===== src/rtl/trap_ctrl_if.sv =====
// rtl/trap_ctrl_if.sv - trap request, CSR access and fetch-redirect signal bundle
interface trap_ctrl_if;
    logic        exc_valid;
    logic [3:0]  exc_cause;
    logic [31:0] exc_tval;
    logic [31:0] pc_in;
    logic        boundary;
    logic        irq_ext;
    logic        irq_soft;
    logic        irq_timer;
    logic        mstatus_mie;
    logic [2:0]  mie_mask;
    logic        mret;
    logic [11:0] csr_addr;
    logic        csr_we;
    logic [31:0] csr_wdata;
    logic [31:0] csr_rdata;
    logic        busy;
    logic        redirect_valid;
    logic [31:0] redirect_pc;

    modport master (
        output exc_valid, exc_cause, exc_tval, pc_in, boundary,
               irq_ext, irq_soft, irq_timer, mstatus_mie, mie_mask, mret, csr_rdata,
        input  csr_addr, csr_we, csr_wdata, busy, redirect_valid, redirect_pc
    );

    modport slave (
        input  exc_valid, exc_cause, exc_tval, pc_in, boundary,
               irq_ext, irq_soft, irq_timer, mstatus_mie, mie_mask, mret, csr_rdata,
        output csr_addr, csr_we, csr_wdata, busy, redirect_valid, redirect_pc
    );
endinterface


===== src/rtl/trap_ctrl.sv =====
// rtl/trap_ctrl.sv - machine-mode trap entry / mret sequencer driving CSR writes and a fetch redirect
module trap_ctrl #(
    parameter bit MTVEC_VEC_EN = 1'b1
) (
    input logic       clk,
    input logic       rst,
    trap_ctrl_if.slave bus
);
    typedef enum logic [3:0] {
        IDLE, W_EPC, W_CAUSE, W_TVAL, W_STATUS, RD_TVEC, RD_EPC, W_STATUS_R, REDIRECT
    } state_t;

    localparam logic [11:0] CSR_MSTATUS = 12'h300;
    localparam logic [11:0] CSR_MTVEC   = 12'h305;
    localparam logic [11:0] CSR_MEPC    = 12'h341;
    localparam logic [11:0] CSR_MCAUSE  = 12'h342;
    localparam logic [11:0] CSR_MTVAL   = 12'h343;

    state_t      state_q, state_d;
    logic [31:0] cause_q, cause_d;
    logic [31:0] tval_q, tval_d;
    logic [31:0] epc_q, epc_d;
    logic [31:0] target_q, target_d;

    logic        irq_pend;
    logic [3:0]  irq_code;
    logic [31:0] status_v;
    logic [31:0] tvec_base;

    always_ff @(posedge clk or posedge rst) begin
        if (rst) begin
            state_q  <= IDLE;
            cause_q  <= 32'h0;
            tval_q   <= 32'h0;
            epc_q    <= 32'h0;
            target_q <= 32'h0;
        end else begin
            state_q  <= state_d;
            cause_q  <= cause_d;
            tval_q   <= tval_d;
            epc_q    <= epc_d;
            target_q <= target_d;
        end
    end

    // mie_mask is {meie, mtie, msie}; external beats software beats timer
    always_comb begin
        irq_pend = bus.mstatus_mie & ((bus.irq_ext & bus.mie_mask[2]) |
                                      (bus.irq_soft & bus.mie_mask[0]) |
                                      (bus.irq_timer & bus.mie_mask[1]));
        if (bus.irq_ext & bus.mie_mask[2])
            irq_code = 4'd11;
        else if (bus.irq_soft & bus.mie_mask[0])
            irq_code = 4'd3;
        else
            irq_code = 4'd7;
    end

    assign tvec_base = {bus.csr_rdata[31:2], 2'b00};
    assign bus.busy  = (state_q != IDLE);

    always_comb begin
        state_d            = state_q;
        cause_d            = cause_q;
        tval_d             = tval_q;
        epc_d              = epc_q;
        target_d           = target_q;
        status_v           = bus.csr_rdata;
        bus.csr_addr       = 12'h0;
        bus.csr_we         = 1'b0;
        bus.csr_wdata      = 32'h0;
        bus.redirect_valid = 1'b0;
        bus.redirect_pc    = 32'h0;

        case (state_q)
            IDLE: begin
                if (bus.exc_valid) begin
                    cause_d = {28'h0, bus.exc_cause};
                    tval_d  = bus.exc_tval;
                    epc_d   = {bus.pc_in[31:2], 2'b00};
                    state_d = W_EPC;
                end else if (irq_pend && bus.boundary) begin
                    cause_d = {1'b1, 27'h0, irq_code};
                    tval_d  = 32'h0;
                    epc_d   = {bus.pc_in[31:2], 2'b00};
                    state_d = W_EPC;
                end else if (bus.mret) begin
                    state_d = RD_EPC;
                end
            end
            W_EPC: begin
                bus.csr_addr  = CSR_MEPC;
                bus.csr_we    = 1'b1;
                bus.csr_wdata = epc_q;
                state_d       = W_CAUSE;
            end
            W_CAUSE: begin
                bus.csr_addr  = CSR_MCAUSE;
                bus.csr_we    = 1'b1;
                bus.csr_wdata = cause_q;
                state_d       = W_TVAL;
            end
            W_TVAL: begin
                bus.csr_addr  = CSR_MTVAL;
                bus.csr_we    = 1'b1;
                bus.csr_wdata = tval_q;
                state_d       = W_STATUS;
            end
            W_STATUS: begin
                status_v[7]     = bus.csr_rdata[3];
                status_v[3]     = 1'b0;
                status_v[12:11] = 2'b11;
                bus.csr_addr    = CSR_MSTATUS;
                bus.csr_we      = 1'b1;
                bus.csr_wdata   = status_v;
                state_d         = RD_TVEC;
            end
            RD_TVEC: begin
                bus.csr_addr = CSR_MTVEC;
                // only interrupts are vectored; exceptions always land on the base
                if (MTVEC_VEC_EN && cause_q[31] && (bus.csr_rdata[1:0] == 2'b01))
                    target_d = tvec_base + {26'h0, cause_q[3:0], 2'b00};
                else
                    target_d = tvec_base;
                state_d = REDIRECT;
            end
            RD_EPC: begin
                bus.csr_addr = CSR_MEPC;
                target_d     = tvec_base;
                state_d      = W_STATUS_R;
            end
            W_STATUS_R: begin
                status_v[3]     = bus.csr_rdata[7];
                status_v[7]     = 1'b1;
                status_v[12:11] = 2'b11;
                bus.csr_addr    = CSR_MSTATUS;
                bus.csr_we      = 1'b1;
                bus.csr_wdata   = status_v;
                state_d         = REDIRECT;
            end
            REDIRECT: begin
                bus.redirect_valid = 1'b1;
                bus.redirect_pc    = target_q;
                state_d            = IDLE;
            end
            default: state_d = IDLE;
        endcase
    end
endmodule


===== src/flat_wrapper.sv =====
// flat-port wrapper written by rule: the top's interface ports become plain ports
module trap_ctrl_flat 
#(
    parameter bit MTVEC_VEC_EN = 1'b1
)
  (clk, rst, bus_exc_valid, bus_exc_cause, bus_exc_tval, bus_pc_in, bus_boundary, bus_irq_ext, bus_irq_soft, bus_irq_timer, bus_mstatus_mie, bus_mie_mask, bus_mret, bus_csr_rdata, bus_csr_addr, bus_csr_we, bus_csr_wdata, bus_busy, bus_redirect_valid, bus_redirect_pc);
  trap_ctrl_if bus_i ();
  input logic clk;
  input logic rst;
  input wire logic [$bits(bus_i.exc_valid)-1:0] bus_exc_valid;
  input wire logic [$bits(bus_i.exc_cause)-1:0] bus_exc_cause;
  input wire logic [$bits(bus_i.exc_tval)-1:0] bus_exc_tval;
  input wire logic [$bits(bus_i.pc_in)-1:0] bus_pc_in;
  input wire logic [$bits(bus_i.boundary)-1:0] bus_boundary;
  input wire logic [$bits(bus_i.irq_ext)-1:0] bus_irq_ext;
  input wire logic [$bits(bus_i.irq_soft)-1:0] bus_irq_soft;
  input wire logic [$bits(bus_i.irq_timer)-1:0] bus_irq_timer;
  input wire logic [$bits(bus_i.mstatus_mie)-1:0] bus_mstatus_mie;
  input wire logic [$bits(bus_i.mie_mask)-1:0] bus_mie_mask;
  input wire logic [$bits(bus_i.mret)-1:0] bus_mret;
  input wire logic [$bits(bus_i.csr_rdata)-1:0] bus_csr_rdata;
  output wire logic [$bits(bus_i.csr_addr)-1:0] bus_csr_addr;
  output wire logic [$bits(bus_i.csr_we)-1:0] bus_csr_we;
  output wire logic [$bits(bus_i.csr_wdata)-1:0] bus_csr_wdata;
  output wire logic [$bits(bus_i.busy)-1:0] bus_busy;
  output wire logic [$bits(bus_i.redirect_valid)-1:0] bus_redirect_valid;
  output wire logic [$bits(bus_i.redirect_pc)-1:0] bus_redirect_pc;
  assign bus_i.exc_valid = bus_exc_valid;
  assign bus_i.exc_cause = bus_exc_cause;
  assign bus_i.exc_tval = bus_exc_tval;
  assign bus_i.pc_in = bus_pc_in;
  assign bus_i.boundary = bus_boundary;
  assign bus_i.irq_ext = bus_irq_ext;
  assign bus_i.irq_soft = bus_irq_soft;
  assign bus_i.irq_timer = bus_irq_timer;
  assign bus_i.mstatus_mie = bus_mstatus_mie;
  assign bus_i.mie_mask = bus_mie_mask;
  assign bus_i.mret = bus_mret;
  assign bus_i.csr_rdata = bus_csr_rdata;
  assign bus_csr_addr = bus_i.csr_addr;
  assign bus_csr_we = bus_i.csr_we;
  assign bus_csr_wdata = bus_i.csr_wdata;
  assign bus_busy = bus_i.busy;
  assign bus_redirect_valid = bus_i.redirect_valid;
  assign bus_redirect_pc = bus_i.redirect_pc;
  trap_ctrl #(.MTVEC_VEC_EN(MTVEC_VEC_EN)) u_core (.clk(clk), .rst(rst), .bus(bus_i));
endmodule

===== config.mk =====
export PLATFORM = ihp-sg13g2
export DESIGN_NAME = trap_ctrl_flat
export DESIGN_NICKNAME = d
export VERILOG_FILES = /design/src/rtl/trap_ctrl_if.sv /design/src/rtl/trap_ctrl.sv /design/src/flat_wrapper.sv
export SDC_FILE = /design/constraint.sdc
export NUM_CORES = 1
export LEC_CHECK = 0
export BUFFER_PORTS_ARGS = -buffer_cell sg13g2_buf_2
export CORE_MARGIN = 24
export CORE_UTILIZATION = 53
export CTS_CLUSTER_DIAMETER = 60
export DETAILED_ROUTE_END_ITERATION = 10
export PLACE_DENSITY_LB_ADDON = 0.12
export SLEW_MARGIN = 15
export SYNTH_ARGS = -nofsm -noshare
export SYNTH_HDL_FRONTEND = slang
export SYNTH_SLANG_ARGS = --single-unit

===== constraint.sdc =====
create_clock -name clk -period 2.4 [get_ports clk]
set_input_delay 0.12 -clock clk [delete_from_list [all_inputs] [get_ports clk]]
set_output_delay 0.12 -clock clk [all_outputs]
set_load 0.01 [all_outputs]

==> results of run 1 <==
## layout by cell type (no fill, tap or decap), types with 2 or more instances in the layout
cell type / Yosys / final
buf_2: 13 / 181
nor4_1: 2 / 2
buf_8: 6 / 16
or3_1: 2 / 2
dfrbpq_1: 101 / 101
o21ai_1: 35 / 35
nand3_1: 12 / 12
and4_1: 2 / 2
xor2_1: 28 / 28
buf_1: 33 / 73
and2_1: 47 / 47
a22oi_1: 68 / 68
xnor2_1: 4 / 4
tielo: 1 / 8
nand2_1: 52 / 52
mux2_1: 57 / 57
nor2b_1: 2 / 2
and3_1: 3 / 3
nand4_1: 19 / 19
a21oi_1: 15 / 15
inv_1: 72 / 83
nor2_1: 17 / 17
or2_1: 2 / 2
a21o_1: 4 / 4
nand3b_1: 2 / 2
dlygate4sd3_1: 0 / 65
## metrics by stage
step | area [um2] | power (mW) | std cells | util [%]
3_5_place_dp | 11800 | 6.20 | 815 | 64.7
4_1_cts | 13300 | 7.22 | 908 | 73.0
2_1_floorplan | 10200 | 5.31 | 616 | -
3_3_place_gp | 11800 | 6.11 | 815 | 64.7
5_1_grt | 13300 | 7.61 | 908 | 73.0
6_report | 13300 | 7.19 | 908 | 73.0
## logic make-up after synthesis
group	count (synthesis)	share of synthesized area [%]
other	1	0.0715
multiplexers	57	10.2
flip-flops	101	48.8
buffers and inverters	127	9.21
AO/OA/AOI/OAI	123	12.4
AND/OR/NAND/NOR	168	14.8
XOR/XNOR	32	4.58
## per-layer routing
| metal | GRT usage [%] | vias up | routed length, um |
|---|---|---|---|
| Metal5 | 0 | - | 0 |
| Metal4 | 0.339 | 0 | 1010 |
| Metal3 | 15.5 | 158 | 11400 |
| Metal2 | 25.5 | 2377 | 13800 |
| Metal1 | - | 2715 | - |
## flip-flops by register name, summed over array words and instances (netlist names)
register and cells:
u_core.cause_q 5, u_core.epc_q 30, u_core.tval_q 32, u_core.state_q 4, u_core.target_q 30
## power groups by stage
stage,Clock (mW),Combinational [mW],Sequential [mW]
final,0.944,2.55,3.70
after global routing,1.02,2.82,3.77
after CTS,0.967,2.55,3.70
after detailed placement,0,2.48,3.73
after global placement,0,2.41,3.70
after floorplan,0,1.72,3.60
## worst max path at each step
stage                          end  slack (ns)         startpoint
2_1_floorplan    u_core.cause_q[0]        0.33                rst
3_3_place_gp   u_core.target_q[22]        0.75  u_core.cause_q[1]
3_5_place_dp   u_core.target_q[24]        0.63  u_core.cause_q[1]
4_1_cts        bus_redirect_pc[27]        0.41  u_core.state_q[3]
5_1_grt        bus_redirect_pc[28]        0.28  u_core.state_q[3]
6_report         bus_csr_wdata[26]        0.46  u_core.state_q[0]
## repair_timing
| item | 4_1_cts | 5_1_grt |
|---|---|---|
| hold buffers | 65 | 0 |
| hold endpoints to repair | 65 | 0 |
| setup endpoints to repair | 0 | 0 |
## worst reg2reg max path, stage by stage, from the launching register on
cell      delay, ns
dfrbpq_1       0.24
a22oi_1        0.16
or4_1          0.23
a22oi_1        0.14
buf_1          0.19
buf_1          0.16
buf_1          0.17
nand4_1        0.17
xor2_1         0.14
o21ai_1        0.08
## final cells by class
| type | count | area, um2 | area share (%) |
|---|---|---|---|
| tie cells | 8 | 58.1 | 0.435 |
| clock inverters | 11 | 59.9 | 0.449 |
| multi-input cells | 380 | 4260 | 31.9 |
| inverters | 72 | 392 | 2.94 |
| flip-flops and latches | 101 | 4950 | 37.1 |
| clock buffers | 17 | 392 | 2.94 |
| repair buffers | 319 | 3230 | 24.2 |
==> impl_metrics.py, run 1 <==
metrics = {
    "status": {
        "status": "finished, violations left",
        "violations": "fanout limit",
    },
    "yosys": {
        "synthTopCellsByArea": "dfrbpq_1 (49%), mux2_1 (10%), a22oi_1 (7.3%)",
        "ys.flop_type": "dfrbpq_1",
        "synth_most_common_cell": "dfrbpq_1",
        "synth_top_area_share_pct": 48.8,
        "ys_types": 33,
        "netlist_instances": 609,
        "yosys-top-cells-count": "dfrbpq_1 (101), inv_1 (72), a22oi_1 (68)",
        "yosysTopAreaCell": "dfrbpq_1",
        "ys.warnings.count": 1,
        "synth.avg_cell_area_um2": 16.7,
        "yosysSeqAreaShare_pct": 48.8,
        "synthesis.area_um2": 10200,
        "ys_ff_latch": 101,
    },
    "floorplan": {
        "rows": 35,
        "core_um2": 18300,
        "taps": 0,
        "fp.dieH_um": 186,
        "dieArea_um2": 34700,
        "start_util_pct": 55.5,
        "die_w_um": 186,
        "ioPinCount": 191,
    },
    "setup_path": {
        "path_buf_inv": 6,
        "end_kind": "primary output",
        "reg2regPathDepth": 9,
        "criticalPathCategory": "flop to primary output",
        "timing.rr.start": "u_core.cause_q[1]",
        "ff2ff_setup_slack_ns": 0.60,
        "startpoint_type": "flop",
        "cp_slowest_stage_delay_ns": 0.25,
        "worstPathRequired_ns": 2.28,
        "cp.depth": 9,
        "path_delay_family": "buffers and inverters",
        "cp_max_fo": 8,
        "slowest_stage": "dfrbpq_1",
        "crit_top_cell": "buf_1",
        "worstPathCellList": "buf_1, inv_1, nor2_1, nor4_2, buf_1, buf_1, a22oi_1, inv_1, buf_2",
        "r2r-end": "u_core.target_q[24]",
        "arrival_ns": 1.82,
    },
    "sta": {
        "slew_violations": 0,
        "fin_hold_ws_ns": 0.0318,
        "worst_slack_ns": 0.459,
        "relSlewSlack_pct": 71.8,
        "fmax_mhz": 515,
        "worst_pin_slew_ns": 0.706,
        "rsz0062_at_grt": "no",
        "timing.final.crit_share_pct": 80.9,
        "min_period_ns": 1.94,
        "fin_setup_tns_ns": 0,
        "fin_skew_ns": 0.00931,
        "final-setup-viol-count": 0,
        "finalHoldViolations": 0,
        "drv_fanout": 1,
    },
    "clock_network": {
        "clock_path_buffers": 2,
        "cts-root-buf": "buf_4",
        "cts_buffers": 17,
        "htreeDepth": 4,
        "path_clk_slew_ns": 0.04,
        "cts_tree": "done",
        "cts_sinks": 101,
        "postCtsSetupBuffers": 0,
        "clock_latency_ns": 0.34,
        "cts_resized": 0,
    },
    "grt": {
        "antenna_found_initial": 0,
        "grt_pass1_wl_um": 38600,
        "grt_usage_pct": 10.0,
        "grt_pass1_vias": 5481,
        "grt_max_degree": 17,
        "overflow": 0,
    },
    "place": {
        "post-dp-hpwl_um": 20900,
        "place_ws_ns": 0.626,
        "buffer_ports.inserted": 180,
        "gp_congestion": 0.534,
    },
    "layout": {
        "drive_gt1_share_pct": 22.4,
        "fillers": 835,
        "syn2layout_area_growth_pct": 31.5,
        "n_antenna_cell": 0,
        "final_nets": 1011,
    },
    "drt": {
        "ant_nets": 0,
        "dr.pass1.iters": 4,
        "drt-initial-drc-count": 434,
        "vias": 5250,
        "drc_errors": 0,
        "totalWireLength_um": 26300,
        "wire_per_inst_um": 28.9,
        "viasPerCell": 5.78,
    },
    "min_path": {
        "holdPathEnd": "u_core.target_q[24]",
        "whs_path_depth": 3,
        "hp-class": "input pin to flop",
        "hp-start": "bus_csr_rdata[24]",
    },
    "pwr": {
        "peakVddDrop_v": 0.0111,
        "power_frac_seq_pct": 51.4,
        "p_int_mw": 5.11,
        "p_clk_share_pct": 13.1,
        "powerDensity_nw_per_um2": 539,
        "p_leak_nw": 409,
        "switching_share_pct": 28.9,
        "share_comb_of_total_power_pct": 35.5,
        "p_sw_mw": 2.08,
    },
    "job": {
        "maxCapViolCount": 0,
    },
}
(Power assumes the default switching activity.)
==> run 2, diff against run 1 <==
- clock period: 2.4 -> 2 ns (I/O delays scaled with it)
==> impl_metrics.py, run 2 (synthesized netlist as in run 1, its figures left out) <==
metrics = {
    "clock_network": {
        "cts_tree": "done",
        "cts_buffers": 17,
        "cts-root-buf": "buf_4",
        "cts_sinks": 101,
        "htreeDepth": 4,
        "postCtsSetupBuffers": 0,
        "clock_latency_ns": 0.34,
        "path_clk_slew_ns": 0.04,
        "clock_path_buffers": 2,
    },
    "pwr": {
        "p_leak_nw": 407,
        "powerDensity_nw_per_um2": 647,
        "peakVddDrop_v": 0.00773,
    },
    "drt": {
        "drt-metal2-wl_um": 14000,
        "dr.pass1.iters": 4,
        "totalWireLength_um": 26300,
        "viasPerCell": 5.82,
        "dr_wl_metal4_um": 1060,
        "drc_errors": 0,
        "drt-initial-drc-count": 350,
        "vias": 5267,
        "metal3_length_um": 11200,
        "ant_nets": 0,
        "wire_per_inst_um": 29.0,
    },
    "place": {
        "buffer_ports.inserted": 180,
        "gp_congestion": 0.538,
        "post-dp-hpwl_um": 21100,
    },
    "setup_path": {
        "end_kind": "primary output",
        "worstPathCellList": "buf_1, inv_1, nor2_1, nor4_2, buf_1, a22oi_1, inv_1, buf_2",
        "reg2regPathDepth": 8,
        "timing.rr.start": "u_core.state_q[1]",
        "slowest_stage": "nor4_2",
        "crit_path_end": "bus_csr_wdata[26]",
        "arrival_ns": 1.68,
        "worstPathRequired_ns": 1.90,
        "r2r-end": "u_core.target_q[26]",
        "ff2ff_setup_slack_ns": 0.33,
        "crit_start": "u_core.state_q[0]",
        "cp_slowest_stage_delay_ns": 0.31,
        "startpoint_type": "flop",
        "cp_max_fo": 8,
        "criticalPathCategory": "flop to primary output",
    },
    "sta": {
        "slew_violations": 0,
        "fin_skew_ns": 0.00550,
        "drv_fanout": 1,
        "fmax_mhz": 562,
        "fin_setup_tns_ns": 0,
        "rsz0062_at_grt": "no",
        "relSlewSlack_pct": 81.2,
        "finalHoldViolations": 0,
        "timing.final.crit_share_pct": 89.0,
        "min_period_ns": 1.78,
        "worst_pin_slew_ns": 0.472,
        "final-setup-viol-count": 0,
    },
    "layout": {
        "syn2layout_area_growth_pct": 31.6,
        "fillers": 839,
        "drive_gt1_share_pct": 23.4,
        "largest-register": "u_core.tval_q",
        "final_common_cell": "buf_2",
        "utilization_pct": 73.0,
        "reg_top3": "u_core.tval_q: 32 flops, u_core.epc_q: 30 flops, u_core.target_q: 30 flops",
        "n_antenna_cell": 0,
        "multi_input_comb_area_um2": 4260,
        "final_nets": 1008,
        "layout_common_cells": "buf_2 (189), dfrbpq_1 (101), inv_1 (82)",
        "seqCellArea_um2": 4950,
        "largest_reg_flops": 32,
    },
    "grt": {
        "grt_pass1_vias": 5465,
        "grt_max_degree": 17,
        "grt_pass1_wl_um": 39000,
        "antenna_found_initial": 0,
        "overflow": 0,
        "grt_usage_pct": 10.1,
    },
    "floorplan": {
        "dieArea_um2": 34700,
        "fp.dieH_um": 186,
        "ioPinCount": 191,
        "start_util_pct": 55.5,
        "core_um2": 18300,
        "taps": 0,
        "rows": 35,
        "die_w_um": 186,
    },
    "job": {
        "maxCapViolCount": 0,
    },
    "status": {
        "violations": "fanout limit",
        "status": "finished, violations left",
    },
    "min_path": {
        "hp-start": "bus_csr_rdata[7]",
        "hp-class": "input pin to flop",
    },
}
## run 2: changes by cell type in the layout (fill, tap and decap cells not counted)
cell / before / now
dlygate4sd3_1: 65 / 67
inv_1: 83 / 82
buf_1: 73 / 60
inv_2: 0 / 1
buf_2: 181 / 189
## run 2: area by class of cell
class	count	share of cell area (%)
multi-input cells	380	31.9
tie cells	8	0.435
repair buffers	316	24.3
flip-flops and latches	101	37.0
clock buffers	17	2.93
inverters	72	2.95
clock inverters	11	0.448
## run 2: worst min-delay path by stage
stage	slack, ns	cells past startpoint	endpoint
after floorplan	0.21	2	u_core.cause_q[0]
after global placement	0.27	2	u_core.target_q[5]
after detailed placement	0.28	2	u_core.target_q[21]
after CTS	0.004	3	u_core.target_q[12]
after global routing	0.01	3	u_core.target_q[22]
final	0.02	3	u_core.target_q[7]
## run 2: timing repair
action | CTS | global route
endpoints found under the hold margin | 66 | 1
resized for setup | 0 | 0
hold buffers | 66 | 1
## run 2: worst max-delay path, delay by kind of cell, from the launching register on
family          cells  cell delay [ns]
simple gates        2             0.38
flops               1             0.23
compound gates      1             0.11
buf+inv             5             0.63
## run 2: stage by stage
stage	hold slack, ns	setup slack (ns)	area (um2)	std cells	power (mW)
6_report	0.0212	0.221	13400	905	8.64
5_1_grt	0.0129	0.0178	13400	905	9.14
4_1_cts	0.00449	0.223	13300	904	8.65
3_5_place_dp	0.277	0.355	11800	810	7.44
3_3_place_gp	0.273	0.444	11800	810	7.32
2_1_floorplan	0.208	0.760	10200	616	6.37
## run 2: routing by layer
layer   share of wire, %  track usage (%)  up-vias
Metal4               4.0            0.456        0
Metal5                 0                0        -
Metal1                 -                -     2717
Metal2                53             25.8     2394
Metal3                43             15.3      156
## run 2: power by group
part / internal [mW] / total (mW) / switching, mW
Clock: 0.620 / 1.13 / 0.507
Sequential: 4.07 / 4.44 / 0.374
Combinational: 1.45 / 3.07 / 1.62
Total: 6.14 / 8.64 / 2.50
==> run 3, diff against run 2 <==
- CORE_UTILIZATION: 53 -> 48
- SETUP_SLACK_MARGIN: default -> 0.2
- clock period: 2 -> 1.59 ns (I/O delays scaled with it)
==> impl_metrics.py, run 3 (synthesized netlist as in run 1, its figures left out) <==
metrics = {
    "place": {
        "post-dp-hpwl_um": 21200,
        "buffer_ports.inserted": 180,
        "dp.cells": 821,
        "gp_congestion": 0.551,
    },
    "floorplan": {
        "core_um2": 20300,
        "ioPinCount": 191,
        "dieArea_um2": 37400,
        "rows": 37,
        "fp.dieH_um": 193,
        "taps": 0,
        "start_util_pct": 50.1,
        "die_w_um": 193,
    },
    "min_path": {
        "whs_path_depth": 3,
        "holdPathEnd": "u_core.target_q[31]",
        "hp-class": "input pin to flop",
        "hp-start": "bus_csr_rdata[31]",
    },
    "setup_path": {
        "criticalPathCategory": "flop to primary output",
        "startpoint_type": "flop",
        "end_kind": "primary output",
        "timing.rr.start": "u_core.cause_q[31]",
        "reg2regPathDepth": 7,
        "ff2ff_setup_slack_ns": 0.24,
        "cp_max_fo": 6,
        "arrival_ns": 1.31,
        "worstPathRequired_ns": 1.51,
        "r2r-end": "u_core.target_q[20]",
    },
    "layout": {
        "final_nets": 1041,
        "final_common_cell": "buf_2",
        "reg_top3": "u_core.tval_q: 32 flops, u_core.epc_q: 30 flops, u_core.target_q: 30 flops",
        "layout_common_cells": "buf_2 (192), dfrbpq_1 (95), inv_1 (80)",
        "largest_reg_flops": 32,
        "n_antenna_cell": 0,
        "largest-register": "u_core.tval_q",
        "seqCellArea_um2": 4960,
        "syn2layout_area_growth_pct": 42.1,
        "multi_input_comb_area_um2": 4310,
        "drive_gt1_share_pct": 27.9,
        "instances_no_fill": 938,
        "fillers": 919,
    },
    "sta": {
        "fin_skew_ns": 0.00531,
        "relSlewSlack_pct": 84.4,
        "final-setup-viol-count": 0,
        "rsz0062_at_grt": "yes",
        "slew_violations": 0,
        "fin_setup_tns_ns": 0,
        "drv_fanout": 1,
        "finalHoldViolations": 0,
        "timing.final.crit_share_pct": 87.3,
        "fmax_mhz": 720,
        "worst_pin_slew_ns": 0.391,
        "min_period_ns": 1.39,
    },
    "pwr": {
        "peakVddDrop_v": 0.0235,
        "power.total_mw": 12.5,
        "share_comb_of_total_power_pct": 37.2,
        "powerDensity_nw_per_um2": 870,
        "power_frac_seq_pct": 44.4,
        "p_clk_share_pct": 18.5,
        "p_leak_nw": 496,
        "switching_share_pct": 27.6,
        "p_sw_mw": 3.47,
        "p_int_mw": 9.08,
    },
    "grt": {
        "overflow": 0,
        "grt_pass1_vias": 5481,
        "grt_usage_pct": 9.67,
        "antenna_found_initial": 0,
        "grt_pass1_wl_um": 40000,
        "grt_max_degree": 17,
    },
    "status": {
        "status": "finished, violations left",
        "violations": "fanout limit",
    },
    "clock_network": {
        "clock_latency_ns": 0.29,
        "cts_buffers": 17,
        "cts_sinks": 101,
        "htreeDepth": 4,
        "cts-root-buf": "buf_8",
        "clock_path_buffers": 2,
        "path_clk_slew_ns": 0.03,
        "cts_tree": "done",
    },
    "drt": {
        "vias": 5385,
        "drc_errors": 0,
        "viasPerCell": 5.74,
        "drt-initial-drc-count": 444,
        "wire_per_inst_um": 29.1,
        "totalWireLength_um": 27300,
        "ant_nets": 0,
        "dr.pass1.iters": 4,
    },
    "job": {
        "maxCapViolCount": 0,
    },
}
-- run 3: worst max-delay path by stage --
stage / start / to / slack [ns] / cells after the start
finish: u_core.state_q[2] / bus_csr_wdata[3] / 0.20 / 7
global route: u_core.cause_q[31] / u_core.target_q[20] / 0.13 / 7
CTS: u_core.state_q[1] / bus_csr_wdata[8] / 0.20 / 8
floorplan: u_core.cause_q[1] / u_core.target_q[23] / 0.35 / 8
detailed placement: u_core.cause_q[1] / u_core.target_q[25] / 0.07 / 7
global placement: u_core.cause_q[1] / u_core.target_q[13] / 0.14 / 7
-- run 3: metrics by stage --
stage	worst slack, ns	util [%]	hold slack, ns	area (um2)
after global placement	0.142	58.7	0.262	11900
after floorplan	0.350	-	0.187	10200
final	0.201	71.1	0.0307	14400
after CTS	0.199	69.2	0.0176	14000
after detailed placement	0.0743	58.7	0.266	11900
after global routing	0.126	71.1	0.0140	14400
-- run 3: area by class of cell --
type                    count  share of cell area, %
repair buffers            349                   27.0
flip-flops and latches    101                   34.4
clock inverters            11                  0.415
clock buffers              17                   5.19
tie cells                   8                  0.403
multi-input cells         380                   29.8
inverters                  72                   2.75
-- run 3: timing repair --
| item | in CTS | in global routing |
|---|---|---|
| hold endpoints to repair | 65 | 0 |
| pin swaps | 7 | 33 |
| resized for setup | 39 | 49 |
| hold buffers | 65 | 0 |
| setup buffers | 13 | 11 |
| setup endpoints to repair | 90 | 104 |
-- run 3: per-layer routing --
| metal | track usage, % | vias up | wire length, um |
|---|---|---|---|
| Metal3 | 15.0 | 123 | 11600 |
| Metal1 | - | 2787 | - |
| Metal4 | 0.108 | 2 | 766 |
| Metal5 | 0 | - | 1 |
| Metal2 | 24.7 | 2473 | 14900 |
-- run 3: critical path, cell delays in order (launching register included) --
cell      delay, ns
dfrbpq_1       0.19
buf_4          0.10
nor2_2         0.09
and2_2         0.14
buf_1          0.12
nand2_1        0.08
o21ai_1        0.17
buf_2          0.14
-- run 3: power groups by stage --
stage          clock, mW  sequential, mW  combinational, mW
2_1_floorplan          0            5.42               2.59
3_3_place_gp           0            5.57               3.74
3_5_place_dp           0            5.60               3.82
4_1_cts             2.34            5.57               4.20
5_1_grt             2.43            5.67               5.09
6_report            2.32            5.57               4.66
